The PDK used here is IHP SG13G2 with a modified .lib file: the timing, capacitance and power values were changed, while the .lef, .gds and wire RC files are unchanged. All results below are for the modified .lib, and differ from what the original PDK gives.

[config.mk]
export PLATFORM = ihp-sg13g2
export DESIGN_NAME = key_encoder83
export DESIGN_NICKNAME = d
export VERILOG_FILES = /design/src/rtl/key_pkg.sv /design/src/rtl/sync2.sv /design/src/rtl/key_encoder83.sv
export SDC_FILE = /design/constraint.sdc
export NUM_CORES = 1
export LEC_CHECK = 0
export BUFFER_PORTS_ARGS = -buffer_cell sg13g2_buf_4
export CORE_MARGIN = 22
export CORE_UTILIZATION = 53
export DETAILED_ROUTE_END_ITERATION = 6
export GPL_ROUTABILITY_DRIVEN = 0
export GPL_TIMING_DRIVEN = 0
export LIB_FILES = /design/modified/sg13g2_stdcell_typ_1p20V_25C.lib
export PLACE_DENSITY = 0.77
export SYNTH_ARGS = -nofsm -noshare
export SYNTH_HDL_FRONTEND = slang
export SYNTH_SLANG_ARGS = --single-unit
[constraint.sdc]
create_clock -name clk -period 1.25 [get_ports clk]
set_input_delay 0.125 -clock clk [delete_from_list [all_inputs] [get_ports clk]]
set_output_delay 0.125 -clock clk [all_outputs]
set_load 0.05 [all_outputs]
[src/rtl/key_pkg.sv]
// key_pkg: shared types and helpers for the key encoder and the LED/digit decoder.
package key_pkg;
   localparam int KEYS = 8;
   localparam int CODE_W = 3;
   typedef enum logic [1:0] {IDLE, DEBOUNCE, PRESSED, RELEASE} state_t;
   // Index of the highest set bit; callers never pass an all-zero vector.
   function automatic logic [CODE_W-1:0] prio8(input logic [KEYS-1:0] v);
      logic [CODE_W-1:0] r;
      r = '0;
      for (int i = 0; i < KEYS; i++) if (v[i]) r = i[CODE_W-1:0];
      return r;
   endfunction
   function automatic logic popcnt_gt1(input logic [KEYS-1:0] v);
      return (v & (v - 8'd1)) != '0;
   endfunction
endpackage

[src/rtl/sync2.sv]
// sync2: two-flop synchroniser for asynchronous level inputs.
module sync2 #(
   parameter int W = 8
) (
   input  logic         clk,
   input  logic         rst_n,
   input  logic [W-1:0] d_i,
   output logic [W-1:0] q_o
);
   logic [W-1:0] meta_q;
   always_ff @(posedge clk or negedge rst_n) begin
      if (!rst_n) begin
         meta_q <= '0;
         q_o    <= '0;
      end else begin
         meta_q <= d_i;
         q_o    <= meta_q;
      end
   end
endmodule

[src/rtl/key_encoder83.sv]
// key_encoder83: debounced 8-to-3 priority encoder for the push-buttons.
// The code is frozen at acceptance and held until the release is debounced.
module key_encoder83
   import key_pkg::*;
#(
   parameter int DEB_CYCLES = 50000,
   parameter int CNT_W = 16
) (
   input  logic              clk,
   input  logic              rst_n,
   input  logic [KEYS-1:0]   key_i,
   output logic [CODE_W-1:0] code_o,
   output logic              valid_o,
   output logic              press_o,
   output logic              multi_o
);
   localparam logic [CNT_W-1:0] CNT_LAST = CNT_W'(DEB_CYCLES - 1);
   logic [KEYS-1:0]   ks, snap_q, snap_d;
   logic [CNT_W-1:0]  cnt_q, cnt_d;
   state_t            state_q, state_d;
   logic [CODE_W-1:0] code_q, code_d;
   logic              valid_q, valid_d, press_q, press_d, multi_q, multi_d;
   sync2 #(.W(KEYS)) u_sync (.clk(clk), .rst_n(rst_n), .d_i(key_i), .q_o(ks));
   always_comb begin
      state_d = state_q;
      snap_d  = snap_q;
      cnt_d   = cnt_q;
      code_d  = code_q;
      valid_d = valid_q;
      multi_d = multi_q;
      press_d = 1'b0;
      case (state_q)
         IDLE: if (ks != '0) begin
            snap_d  = ks;
            cnt_d   = '0;
            state_d = DEBOUNCE;
         end
         DEBOUNCE: if (ks != snap_q) begin
            state_d = (ks == '0) ? IDLE : DEBOUNCE;
            snap_d  = ks;
            cnt_d   = '0;
         end else if (cnt_q == CNT_LAST) begin
            state_d = PRESSED;
            code_d  = prio8(snap_q);
            multi_d = popcnt_gt1(snap_q);
            valid_d = 1'b1;
            press_d = 1'b1;
         end else begin
            cnt_d = cnt_q + CNT_W'(1);
         end
         PRESSED: if (ks == '0) begin
            cnt_d   = '0;
            state_d = RELEASE;
         end
         // Keys coming back before the window expires count as release bounce.
         RELEASE: if (ks != '0) begin
            state_d = PRESSED;
         end else if (cnt_q == CNT_LAST) begin
            state_d = IDLE;
            valid_d = 1'b0;
         end else begin
            cnt_d = cnt_q + CNT_W'(1);
         end
         default: state_d = IDLE;
      endcase
   end
   always_ff @(posedge clk or negedge rst_n) begin
      if (!rst_n) begin
         state_q <= IDLE;
         snap_q  <= '0;
         cnt_q   <= '0;
         code_q  <= '0;
         valid_q <= 1'b0;
         press_q <= 1'b0;
         multi_q <= 1'b0;
      end else begin
         state_q <= state_d;
         snap_q  <= snap_d;
         cnt_q   <= cnt_d;
         code_q  <= code_d;
         valid_q <= valid_d;
         press_q <= press_d;
         multi_q <= multi_d;
      end
   end
   assign code_o  = code_q;
   assign valid_o = valid_q;
   assign press_o = press_q;
   assign multi_o = multi_q;
endmodule

[ihp-sg13g2_excerpts/config.mk]
# From ihp-sg13g2/config.mk (excerpt)
# A value set with ?= is a default, which the design's own settings replace.
export DONT_USE_CELLS += \
sg13g2_lgcp_1 \
sg13g2_sighold \
sg13g2_slgcp_1 \
sg13g2_dfrbp_2
export IO_PLACER_V ?= Metal2
export IO_PLACER_H ?= Metal3
export CORE_MARGIN ?= 17.5
export PLACE_DENSITY ?= 0.65
export MIN_ROUTING_LAYER    ?= Metal2
export MAX_ROUTING_LAYER    ?= Metal5
[ihp-sg13g2_excerpts/tech.lef]
# From ihp-sg13g2/lef/sg13g2_tech.lef (excerpt)
LAYER Metal2
  TYPE ROUTING ;
  DIRECTION VERTICAL ;
  PITCH 0.48 ;
  WIDTH 0.20 ;
END Metal2
LAYER Metal3
  TYPE ROUTING ;
  DIRECTION HORIZONTAL ;
  PITCH 0.42 ;
  WIDTH 0.20 ;
END Metal3
LAYER Metal4
  TYPE ROUTING ;
  DIRECTION VERTICAL ;
  PITCH 0.48 ;
  WIDTH 0.20 ;
END Metal4
LAYER Metal5
  TYPE ROUTING ;
  DIRECTION HORIZONTAL ;
  PITCH 0.42 ;
  WIDTH 0.20 ;
END Metal5
# From ihp-sg13g2/lef/sg13g2_stdcell.lef (excerpt)
SITE CoreSite
  CLASS CORE ;
  SIZE 0.48 BY 3.78 ;
END CoreSite
[ihp-sg13g2_excerpts/setRC.tcl]
# From ihp-sg13g2/setRC.tcl (excerpt)
# Resistance in kohm and capacitance in pF, per um of wire. Final timing uses extracted values instead.
set_layer_rc -layer Metal2 -resistance 2.53519E-03 -capacitance 1.69121E-04
set_layer_rc -layer Metal3 -resistance 1.54329E-03 -capacitance 1.82832E-04
set_layer_rc -layer Metal4 -resistance 6.31424E-04 -capacitance 1.66454E-04
set_layer_rc -layer Metal5 -resistance 6.84051E-04 -capacitance 8.57431E-05
set_wire_rc -signal -resistance 2.07259E-03 -capacitance 1.73072E-04
set_wire_rc -clock -resistance 2.48603E-03 -capacitance 1.44812E-04
[ihp-sg13g2_excerpts/modified/cells.lib]
/* modified .lib (not the original values) */
/* An excerpt, not the whole library; the values are the modified ones that the flow read. Cells:
   for some kinds of gate, the type with the most instances after synthesis. It also covers part of
   the worst setup path after synthesis. Some of that path's arcs have their delay table, with only
   the index points near the path's slews and loads. Of an arc's conditions, only those that set its
   delay on the path are kept. The other tables are samples, cut to their first index points.
   Everything else is left out. */
/* /design/modified/sg13g2_stdcell_typ_1p20V_25C.lib (modified) */
library (sg13g2_stdcell_typ_1p20V_25C) {
  delay_model : table_lookup;
  capacitive_load_unit (1,pf);
  leakage_power_unit : "1pW";
  time_unit : "1ns";
  voltage_unit : "1V";
  input_threshold_pct_fall : 50;
  input_threshold_pct_rise : 50;
  nom_voltage : 1.2;
  output_threshold_pct_fall : 50;
  output_threshold_pct_rise : 50;
  slew_lower_threshold_pct_fall : 20;
  slew_lower_threshold_pct_rise : 20;
  slew_upper_threshold_pct_fall : 80;
  slew_upper_threshold_pct_rise : 80;
  power_lut_template (POWER_7x7ds1) {
    variable_1 : input_transition_time;
    variable_2 : total_output_net_capacitance;
  }
  lu_table_template (TIMING_DELAY_7x7ds1) {
    variable_1 : input_net_transition;
    variable_2 : total_output_net_capacitance;
  }
  power_lut_template (passive_POWER_7x1ds1) {
    variable_1 : input_transition_time;
  }
  cell (sg13g2_a21oi_1) {
    area : 9.072;
    cell_leakage_power : 165.992;
    pin (Y) {
      direction : "output";
      function : "!((A1*A2)+B1)";
      timing () {
        related_pin : "A1";
        timing_sense : negative_unate;
        timing_type : combinational;
        cell_rise (TIMING_DELAY_7x7ds1) {
          index_1 ("0.0186, 0.0966");
          index_2 ("0.001, 0.0234");
          values ( \
            "0.0473793, 0.18049", \
            "0.0733743, 0.213274" \
          );
        }
      }
    }
    pin (A1) {
      direction : "input";
      capacitance : 0.00280295;
    }
    pin (A2) {
      direction : "input";
      capacitance : 0.00283603;
    }
    pin (B1) {
      direction : "input";
      capacitance : 0.00267681;
    }
  }
  cell (sg13g2_and2_1) {
    area : 9.072;
    cell_leakage_power : 356.41;
    pin (X) {
      direction : "output";
      function : "(A*B)";
    }
    pin (A) {
      direction : "input";
      capacitance : 0.00348331;
    }
    pin (B) {
      direction : "input";
      capacitance : 0.00347448;
    }
  }
  cell (sg13g2_and4_1) {
    area : 14.5152;
    pin (X) {
      direction : "output";
      function : "(A*B*C*D)";
      timing () {
        related_pin : "D";
        timing_sense : positive_unate;
        timing_type : combinational;
        cell_rise (TIMING_DELAY_7x7ds1) {
          index_1 ("0.0186, 0.0966");
          index_2 ("0.001, 0.0234, 0.039");
          values ( \
            "0.146652, 0.233641, 0.281444", \
            "0.176, 0.26339, 0.31106" \
          );
        }
      }
    }
    pin (A) {
      direction : "input";
      capacitance : 0.00324658;
    }
    pin (B) {
      direction : "input";
      capacitance : 0.00341923;
    }
    pin (C) {
      direction : "input";
      capacitance : 0.00341293;
    }
    pin (D) {
      direction : "input";
      capacitance : 0.00342384;
    }
  }
  cell (sg13g2_buf_1) {
    area : 7.2576;
    cell_leakage_power : 198.571;
    pin (X) {
      direction : "output";
      function : "A";
    }
    pin (A) {
      direction : "input";
      capacitance : 0.00228602;
    }
  }
  cell (sg13g2_buf_4) {
    area : 14.5152;
    pin (X) {
      direction : "output";
      function : "A";
      timing () {
        related_pin : "A";
        timing_sense : positive_unate;
        timing_type : combinational;
        cell_rise (TIMING_DELAY_7x7ds1) {
          index_1 ("0.0186, 0.0966");
          index_2 ("0.001, 0.0936");
          values ( \
            "0.0566902, 0.117178", \
            "0.0900496, 0.151483" \
          );
        }
      }
    }
    pin (A) {
      direction : "input";
      capacitance : 0.00373917;
    }
  }
  cell (sg13g2_dfrbpq_1) {
    area : 48.9888;
    cell_leakage_power : 1138.45;
    pin (Q) {
      direction : "output";
      function : "IQ";
      timing () {
        related_pin : "CLK";
        timing_sense : non_unate;
        timing_type : rising_edge;
        cell_rise (TIMING_DELAY_7x7ds1) {
          index_1 ("0.0186, 0.0966");
          index_2 ("0.001, 0.0234, 0.039");
          values ( \
            "0.135991, 0.192754, 0.230439", \
            "0.168678, 0.225941, 0.263727" \
          );
        }
      }
    }
    pin (CLK) {
      direction : "input";
      capacitance : 0.00254811;
      internal_power () {
        rise_power (passive_POWER_7x1ds1) {
          index_1 ("0.0186, 0.0966, 0.174");
          values ( \
            "0.0133666, 0.0128992, 0.0129311" \
          );
        }
      }
    }
    pin (D) {
      direction : "input";
      capacitance : 0.00130605;
    }
    pin (RESET_B) {
      direction : "input";
      capacitance : 0.00467973;
    }
    ff (IQ,IQN) {
      clear : "RESET_B'";
      clocked_on : "CLK";
      next_state : "D";
    }
  }
  cell (sg13g2_inv_1) {
    area : 5.4432;
    cell_leakage_power : 107.105;
    pin (Y) {
      direction : "output";
      function : "!(A)";
      timing () {
        related_pin : "A";
        timing_sense : negative_unate;
        timing_type : combinational;
        cell_rise (TIMING_DELAY_7x7ds1) {
          index_1 ("0.0186, 0.0966, 0.174");
          index_2 ("0.001, 0.0234");
          values ( \
            "0.01748, 0.0721624", \
            "0.0338584, 0.108272", \
            "0.0420404, 0.136876" \
          );
        }
      }
    }
    pin (A) {
      direction : "input";
      capacitance : 0.00295347;
    }
  }
  cell (sg13g2_mux2_1) {
    area : 18.144;
    cell_leakage_power : 445.874;
    pin (X) {
      direction : "output";
      function : "(!S*A0)+(S*A1)";
      timing () {
        related_pin : "S";
        timing_sense : negative_unate;
        timing_type : combinational;
        when : "(A0 * !A1)";
        cell_fall (TIMING_DELAY_7x7ds1) {
          index_1 ("0.174, 0.3294");
          index_2 ("0.001, 0.0234");
          values ( \
            "0.222256, 0.298026", \
            "0.257349, 0.333227" \
          );
        }
      }
      internal_power () {
        related_pin : "S";
        rise_power (POWER_7x7ds1) {
          index_1 ("0.0186, 0.0966");
          index_2 ("0.001, 0.0234");
          values ( \
            "0.0108921, 0.0113488", \
            "0.0107825, 0.0112161" \
          );
        }
      }
    }
    pin (A0) {
      direction : "input";
      capacitance : 0.00289177;
    }
    pin (A1) {
      direction : "input";
      capacitance : 0.00299999;
    }
    pin (S) {
      direction : "input";
      capacitance : 0.00525232;
    }
  }
  cell (sg13g2_nand3_1) {
    area : 9.072;
    cell_leakage_power : 168.267;
    pin (Y) {
      direction : "output";
      function : "!(A*B*C)";
      timing () {
        related_pin : "A";
        timing_sense : negative_unate;
        timing_type : combinational;
        cell_fall (TIMING_DELAY_7x7ds1) {
          index_1 ("0.0186, 0.0966, 0.174");
          index_2 ("0.001, 0.0234");
          values ( \
            "0.0276756, 0.113553", \
            "0.043735, 0.136761", \
            "0.0539489, 0.158967" \
          );
        }
      }
    }
    pin (A) {
      direction : "input";
      capacitance : 0.00311015;
    }
    pin (B) {
      direction : "input";
      capacitance : 0.00325025;
    }
    pin (C) {
      direction : "input";
      capacitance : 0.0032175;
    }
  }
  cell (sg13g2_nor2_1) {
    area : 7.2576;
    cell_leakage_power : 120.239;
    pin (Y) {
      direction : "output";
      function : "!(A+B)";
    }
    pin (A) {
      direction : "input";
      capacitance : 0.00383126;
    }
    pin (B) {
      direction : "input";
      capacitance : 0.00367802;
    }
  }
  cell (sg13g2_nor4_2) {
    area : 21.7728;
    pin (Y) {
      direction : "output";
      function : "!(A+B+C+D)";
      timing () {
        related_pin : "D";
        timing_sense : negative_unate;
        timing_type : combinational;
        cell_rise (TIMING_DELAY_7x7ds1) {
          index_1 ("0.0186, 0.0966");
          index_2 ("0.001, 0.0468");
          values ( \
            "0.0597753, 0.326317", \
            "0.0830757, 0.35091" \
          );
        }
      }
    }
    pin (A) {
      direction : "input";
      capacitance : 0.00725619;
    }
    pin (B) {
      direction : "input";
      capacitance : 0.00720362;
    }
    pin (C) {
      direction : "input";
      capacitance : 0.0071468;
    }
    pin (D) {
      direction : "input";
      capacitance : 0.0069728;
    }
  }
  cell (sg13g2_o21ai_1) {
    area : 9.072;
    cell_leakage_power : 314.067;
    pin (Y) {
      direction : "output";
      function : "!((A1+A2)*B1)";
      timing () {
        related_pin : "A1";
        timing_sense : negative_unate;
        timing_type : combinational;
        cell_rise (TIMING_DELAY_7x7ds1) {
          index_1 ("0.0186, 0.0966, 0.174");
          index_2 ("0.001, 0.0234");
          values ( \
            "0.0414417, 0.138649", \
            "0.0591159, 0.15874", \
            "0.0706081, 0.175934" \
          );
        }
      }
      internal_power () {
        related_pin : "B1";
        rise_power (POWER_7x7ds1) {
          index_1 ("0.0186, 0.0966");
          index_2 ("0.001, 0.0234, 0.039");
          values ( \
            "0.00136365, 0.00177718, 0.00177104", \
            "0.00124016, 0.00158713, 0.0016185" \
          );
        }
      }
    }
    pin (A1) {
      direction : "input";
      capacitance : 0.00441673;
    }
    pin (A2) {
      direction : "input";
      capacitance : 0.00437619;
    }
    pin (B1) {
      direction : "input";
      capacitance : 0.00420462;
    }
  }
  cell (sg13g2_or2_1) {
    area : 9.072;
    cell_leakage_power : 199.917;
    pin (X) {
      direction : "output";
      function : "(A+B)";
      timing () {
        related_pin : "A";
        timing_sense : positive_unate;
        timing_type : combinational;
        cell_fall (TIMING_DELAY_7x7ds1) {
          index_1 ("0.0966, 0.174, 0.3294");
          index_2 ("0.001, 0.0234, 0.039");
          values ( \
            "0.13918, 0.213816, 0.254925", \
            "0.162558, 0.239113, 0.280537", \
            "0.196462, 0.276912, 0.318956" \
          );
        }
      }
    }
    pin (A) {
      direction : "input";
      capacitance : 0.00239469;
    }
    pin (B) {
      direction : "input";
      capacitance : 0.00222821;
    }
  }
  cell (sg13g2_xnor2_1) {
    area : 14.5152;
    cell_leakage_power : 375.9;
    pin (Y) {
      direction : "output";
      function : "!(A^B)";
      timing () {
        related_pin : "A";
        timing_sense : non_unate;
        timing_type : combinational;
        cell_rise (TIMING_DELAY_7x7ds1) {
          index_1 ("0.0186, 0.0966");
          index_2 ("0.001, 0.0234");
          values ( \
            "0.0505884, 0.173366", \
            "0.0762022, 0.203282" \
          );
        }
      }
    }
    pin (A) {
      direction : "input";
      capacitance : 0.00517205;
    }
    pin (B) {
      direction : "input";
      capacitance : 0.00468125;
    }
  }
}
# results with the modified .lib
Use of the excerpt's cells after synthesis

Instances and area:

| cell type        | number | area of all instances (sq um) |
|---|---|---|
| dfrbpq_1         | 48     | 2351.5 |
| o21ai_1          | 18     | 163.3 |
| a21oi_1          | 16     | 145.2 |
| nand3_1          | 14     | 127.0 |
| mux2_1           | 12     | 217.7 |
| and2_1           | 10     | 90.7 |
| nor2_1           | 10     | 72.6 |
| inv_1            | 10     | 54.4 |
| xnor2_1          | 8      | 116.1 |
| buf_1            | 7      | 50.8 |
| or2_1            | 6      | 54.4 |
| and4_1           | 4      | 58.1 |
| nor4_2           | 1      | 21.8 |
| buf_4            | 1      | 14.5 |
| other types (15) | 70     | 729.0 |
| total            | 235    | 4267.1 |

Cell delays on the worst setup path before layout

No wires, ideal clock.

Kind: register -> register
Clock arrival at the launching flip-flop: 0.0000 ns

Arcs:

| cell type | timing arc | edge in and out | input slew (ns) | fanout | load (pF) | arc delay (ns) | output arrival (ns) |
|---|---|---|---|---|---|---|---|
| dfrbpq_1  | CLK -> Q   | rise -> rise    | 0.0000          | 5      | 0.0161    | 0.1663         | 0.1663 |
| and4_1    | D -> X     | rise -> rise    | 0.0653          | 1      | 0.0039    | 0.1755         | 0.3418 |
| buf_4     | A -> X     | rise -> rise    | 0.0446          | 9      | 0.0310    | 0.0875         | 0.4293 |
| nand3_1   | A -> Y     | rise -> fall    | 0.0387          | 6      | 0.0215    | 0.1121         | 0.5414 |
| or2_1     | A -> X     | fall -> fall    | 0.1240          | 3      | 0.0118    | 0.1837         | 0.7251 |
| nor4_2    | D -> Y     | fall -> rise    | 0.0643          | 5      | 0.0237    | 0.2060         | 0.9311 |
| mux2_1    | S -> X     | rise -> fall    | 0.2477          | 1      | 0.0013    | 0.2400         | 1.1710 |

Data arrival time: 1.1710 ns
Data required time: 1.1415 ns
Path slack: -0.0296 ns

# results with the modified .lib
==> flow_summary_export.csv <==
group,metric,value,unit
run_status,status,"finished clean",
cts,tritoncts,"built",
pwr,peakVddDrop,5.33,mV
die,num_tap_cells,0,
timing,max_freq,831,MHz
yosys,ys_top_cells_by_count,"48 x dfrbpq_1, 18 x o21ai_1, 16 x a21oi_1, 14 x nand3_1",
timing,hold_violations,0,
die,ios,16,
cts,cts_buffers,9,
setup_path,critPathKind,"flop to flop",
detailed_routing,drt_iter0_drc,98,
cells_and_area,n_antenna_cell,0,
setup_path,worst-path-buf-inv,3,
global_routing,grt.total_usage,5.65,%
timing,fin_skew,0.00368,ns
setup_path,r2r_slack,0.05,ns
cells_and_area,seqCellArea,0.00236,mm²
cts,clock_path_buffers,2,
placed_design,io_buffers,15,
job,drv_cap,0,
detailed_routing,viasPerCell,6.35,
setup_path,worstSetupEndpoint,"code_o[2]",
cts,clk_latency,0.18,ns
yosys,ys_warn_count,1,
setup_path,worstPathRequired,1.32,ns
yosys,yosysTopAreaCellShare,55.1,%
cells_and_area,areaGrowthSynthToFinish,18.7,%
detailed_routing,remaining_drc_errors,0,
min_path,min_path_type,"primary input to async pin",
detailed_routing,ant_nets,0,
global_routing,antenna_found_initial,0,
die,rows,23,
setup_path,crit_path_end_kind,"flop",
yosys,seq_area_frac_synth,55.1,%
timing,maxSlewViolCount,0,
die,coreArea,0.00776,mm²
setup_path,reg2reg_to,"code_o[2]",
setup_path,cpMostUsedCell,"buf_8",
detailed_routing,wl_per_cell,23.1,µm
setup_path,startpoint_type,"flop",
yosys,synth_top_area_cell,"dfrbpq_1",
cells_and_area,fin_cells,299,
cells_and_area,multi_input_area,0.00182,mm²
cells_and_area,nNetsFinal,304,
cts,clkSlewWorstSetupHoldPaths,0.03,ns
yosys,synth.most_common_cell,"dfrbpq_1",
setup_path,crit_start,"cnt_q[3]",
pwr,leakage,408,nW
setup_path,critPathMaxStageDelay,0.18,ns
timing,min_period_over_period,96.2,%
detailed_routing,wl,6910,µm
cts,cts_sinks,48,
yosys,synthTopCellsByArea,"dfrbpq_1 55%, mux2_1 5.1%, o21ai_1 3.8%, a21oi_1 3.4%, nand3_1 3.0%",
global_routing,grt_start_max_net_pins,9,
setup_path,path_delay_family,"simple AND/OR/NAND/NOR gates",
die,die_h,134,µm
yosys,mappedNetlistArea,0.00427,mm²
die,dieArea,0.0179,mm²
setup_path,crit_fanout,8,
cells_and_area,nFillCells,374,
setup_path,ff2ff_path_depth,8,
placed_design,dp_hpwl,4830,µm
detailed_routing,first_pass_iters,4,
setup_path,cp_cell_sequence,"and4_1 > buf_8 > buf_8 > nand3_1 > or2_1 > nor4_2 > buf_2 > mux2_1",
timing,finalSetupViolCount,0,
global_routing,grt_pass1_wl,11300,µm
yosys,ys_types,29,
timing,setup-tns-final,0,ns
die,start_util,55.0,%
placed_design,placed_cell_area,0.00460,mm²
yosys,syn_nets,245,
timing,drv_fanout,0,
placed_design,dp.cells,264,
cts,htreeDepth,3,
yosys,synth-seq-cells,48,
setup_path,cp.depth,8,
setup_path,arrival,1.28,ns
cts,cts_root_buf,"buf_4",
timing,worst_slew_pin_slew,0.200,ns
global_routing,first_global_vias,1887,
yosys,synthCells,235,
detailed_routing,num_vias,1898,
pwr,power_density,656,mW/mm²
timing,min_period,1.20,ns
cells_and_area,layout-drive-gt1-share,14.4,%
yosys,syn_area_per_cell,18.2,µm²
setup_path,critPathSlowestCell,"and4_1",
cells_and_area,final_area,0.00507,mm²
yosys,synth_flop_cell,"dfrbpq_1",
setup_path,r2r-start,"cnt_q[3]",
global_routing,overflow,0,
pwr,power,3.33,mW
timing,relSlewSlack,92.0,%
die,chipWidth,134,µm
-- stage by stage --
stage               utilization (%)  hold WS (ns)  setup WS [ns]
floorplan                         -         0.153        -0.0266
global placement               57.9         0.159         -0.168
detailed placement             59.3         0.159         -0.306
CTS                            62.5       0.00980       0.000296
global route                   65.3        0.0902       -0.00249
finish                         65.3         0.109         0.0471
-- how the worst min path moves through the flow --
| stage | from | endpoint | slack [ns] | cells after the start |
|---|---|---|---|---|
| final | rst_n | cnt_q[7] | 0.11 | 1 |
| after global routing | rst_n | cnt_q[7] | 0.09 | 1 |
| after CTS | key_i[1] | u_sync.meta_q[1] | 0.01 | 1 |
| after detailed placement | u_sync.meta_q[0] | u_sync.q_o[0] | 0.16 | 0 |
| after global placement | u_sync.meta_q[4] | u_sync.q_o[4] | 0.16 | 0 |
| after floorplan | key_i[0] | u_sync.meta_q[0] | 0.15 | 0 |
-- kinds of logic after synthesis --
kind of cell / share of synthesized area, %
DFF: 55.1
xor gates and xnor gates: 2.72
AOI/OAI and AO/OA: 11.0
buffers and inverters: 3.02
muxes: 5.10
and+or+nand+nor: 23.0
-- per-layer routing --
layer / vias to the layer above / routed length, µm / track usage [%]
Metal3: 35 / 3020 / 8.70
Metal4: 0 / 230 / 0.133
Metal2: 856 / 3670 / 14.5
Metal1: 1007 / - / -
Metal5: - / 0 / 0
-- report_power, final --
group,total [mW],switching [mW],internal (mW)
clock network,0.674,0.326,0.348
registers,2.55,0.0236,2.52
logic,0.105,0.0460,0.0589
-- cells in the final DEF (no fill, tap or decap), drive strengths merged, types with 3 or more instances in the layout --
master,count
nand2,12
a21oi,16
nor2b,3
nand4,10
buf,65
nor3,6
and2,10
and4,4
and3,6
mux2,12
nor2,10
nand2b,6
dlygate4sd3,8
inv,10
nand3,14
a21o,5
or2,7
xnor2,8
or4,3
dfrbpq,48
o21ai,18
a22oi,9
nor4,6
-- flip-flops by register name, summed over array words and instances, names as in the netlist --
register	cells
state_q	2
u_sync.meta_q	8
press_o	1
valid_o	1
multi_o	1
snap_q	8
cnt_q	16
code_o	3
u_sync.q_o	8
-- area by class of cell --
class,instances,area share [%]
repair buffers,49,11.2
plain buffers,8,1.65
flip-flops and latches,48,46.6
clock buffers,16,3.58
inverters,10,1.07
multi-input cells,168,35.9
-- worst register-to-register path, stage delays in order (launching register included) --
cell      delay, ns
dfrbpq_2       0.16
and4_1         0.18
buf_8          0.07
buf_8          0.06
nand3_1        0.06
or2_1          0.17
nor4_2         0.12
buf_2          0.11
mux2_1         0.18
-- repair_timing --
| item | 4_1_cts | 5_1_grt |
|---|---|---|
| endpoints found under the setup margin | 28 | 22 |
| hold buffers | 0 | 8 |
| hold endpoints to repair | 0 | 8 |
| resized for setup | 7 | 9 |
| setup buffers | 5 | 7 |
| pin swaps | 4 | 6 |
Note: power is estimated with default switching activity, not from simulation.
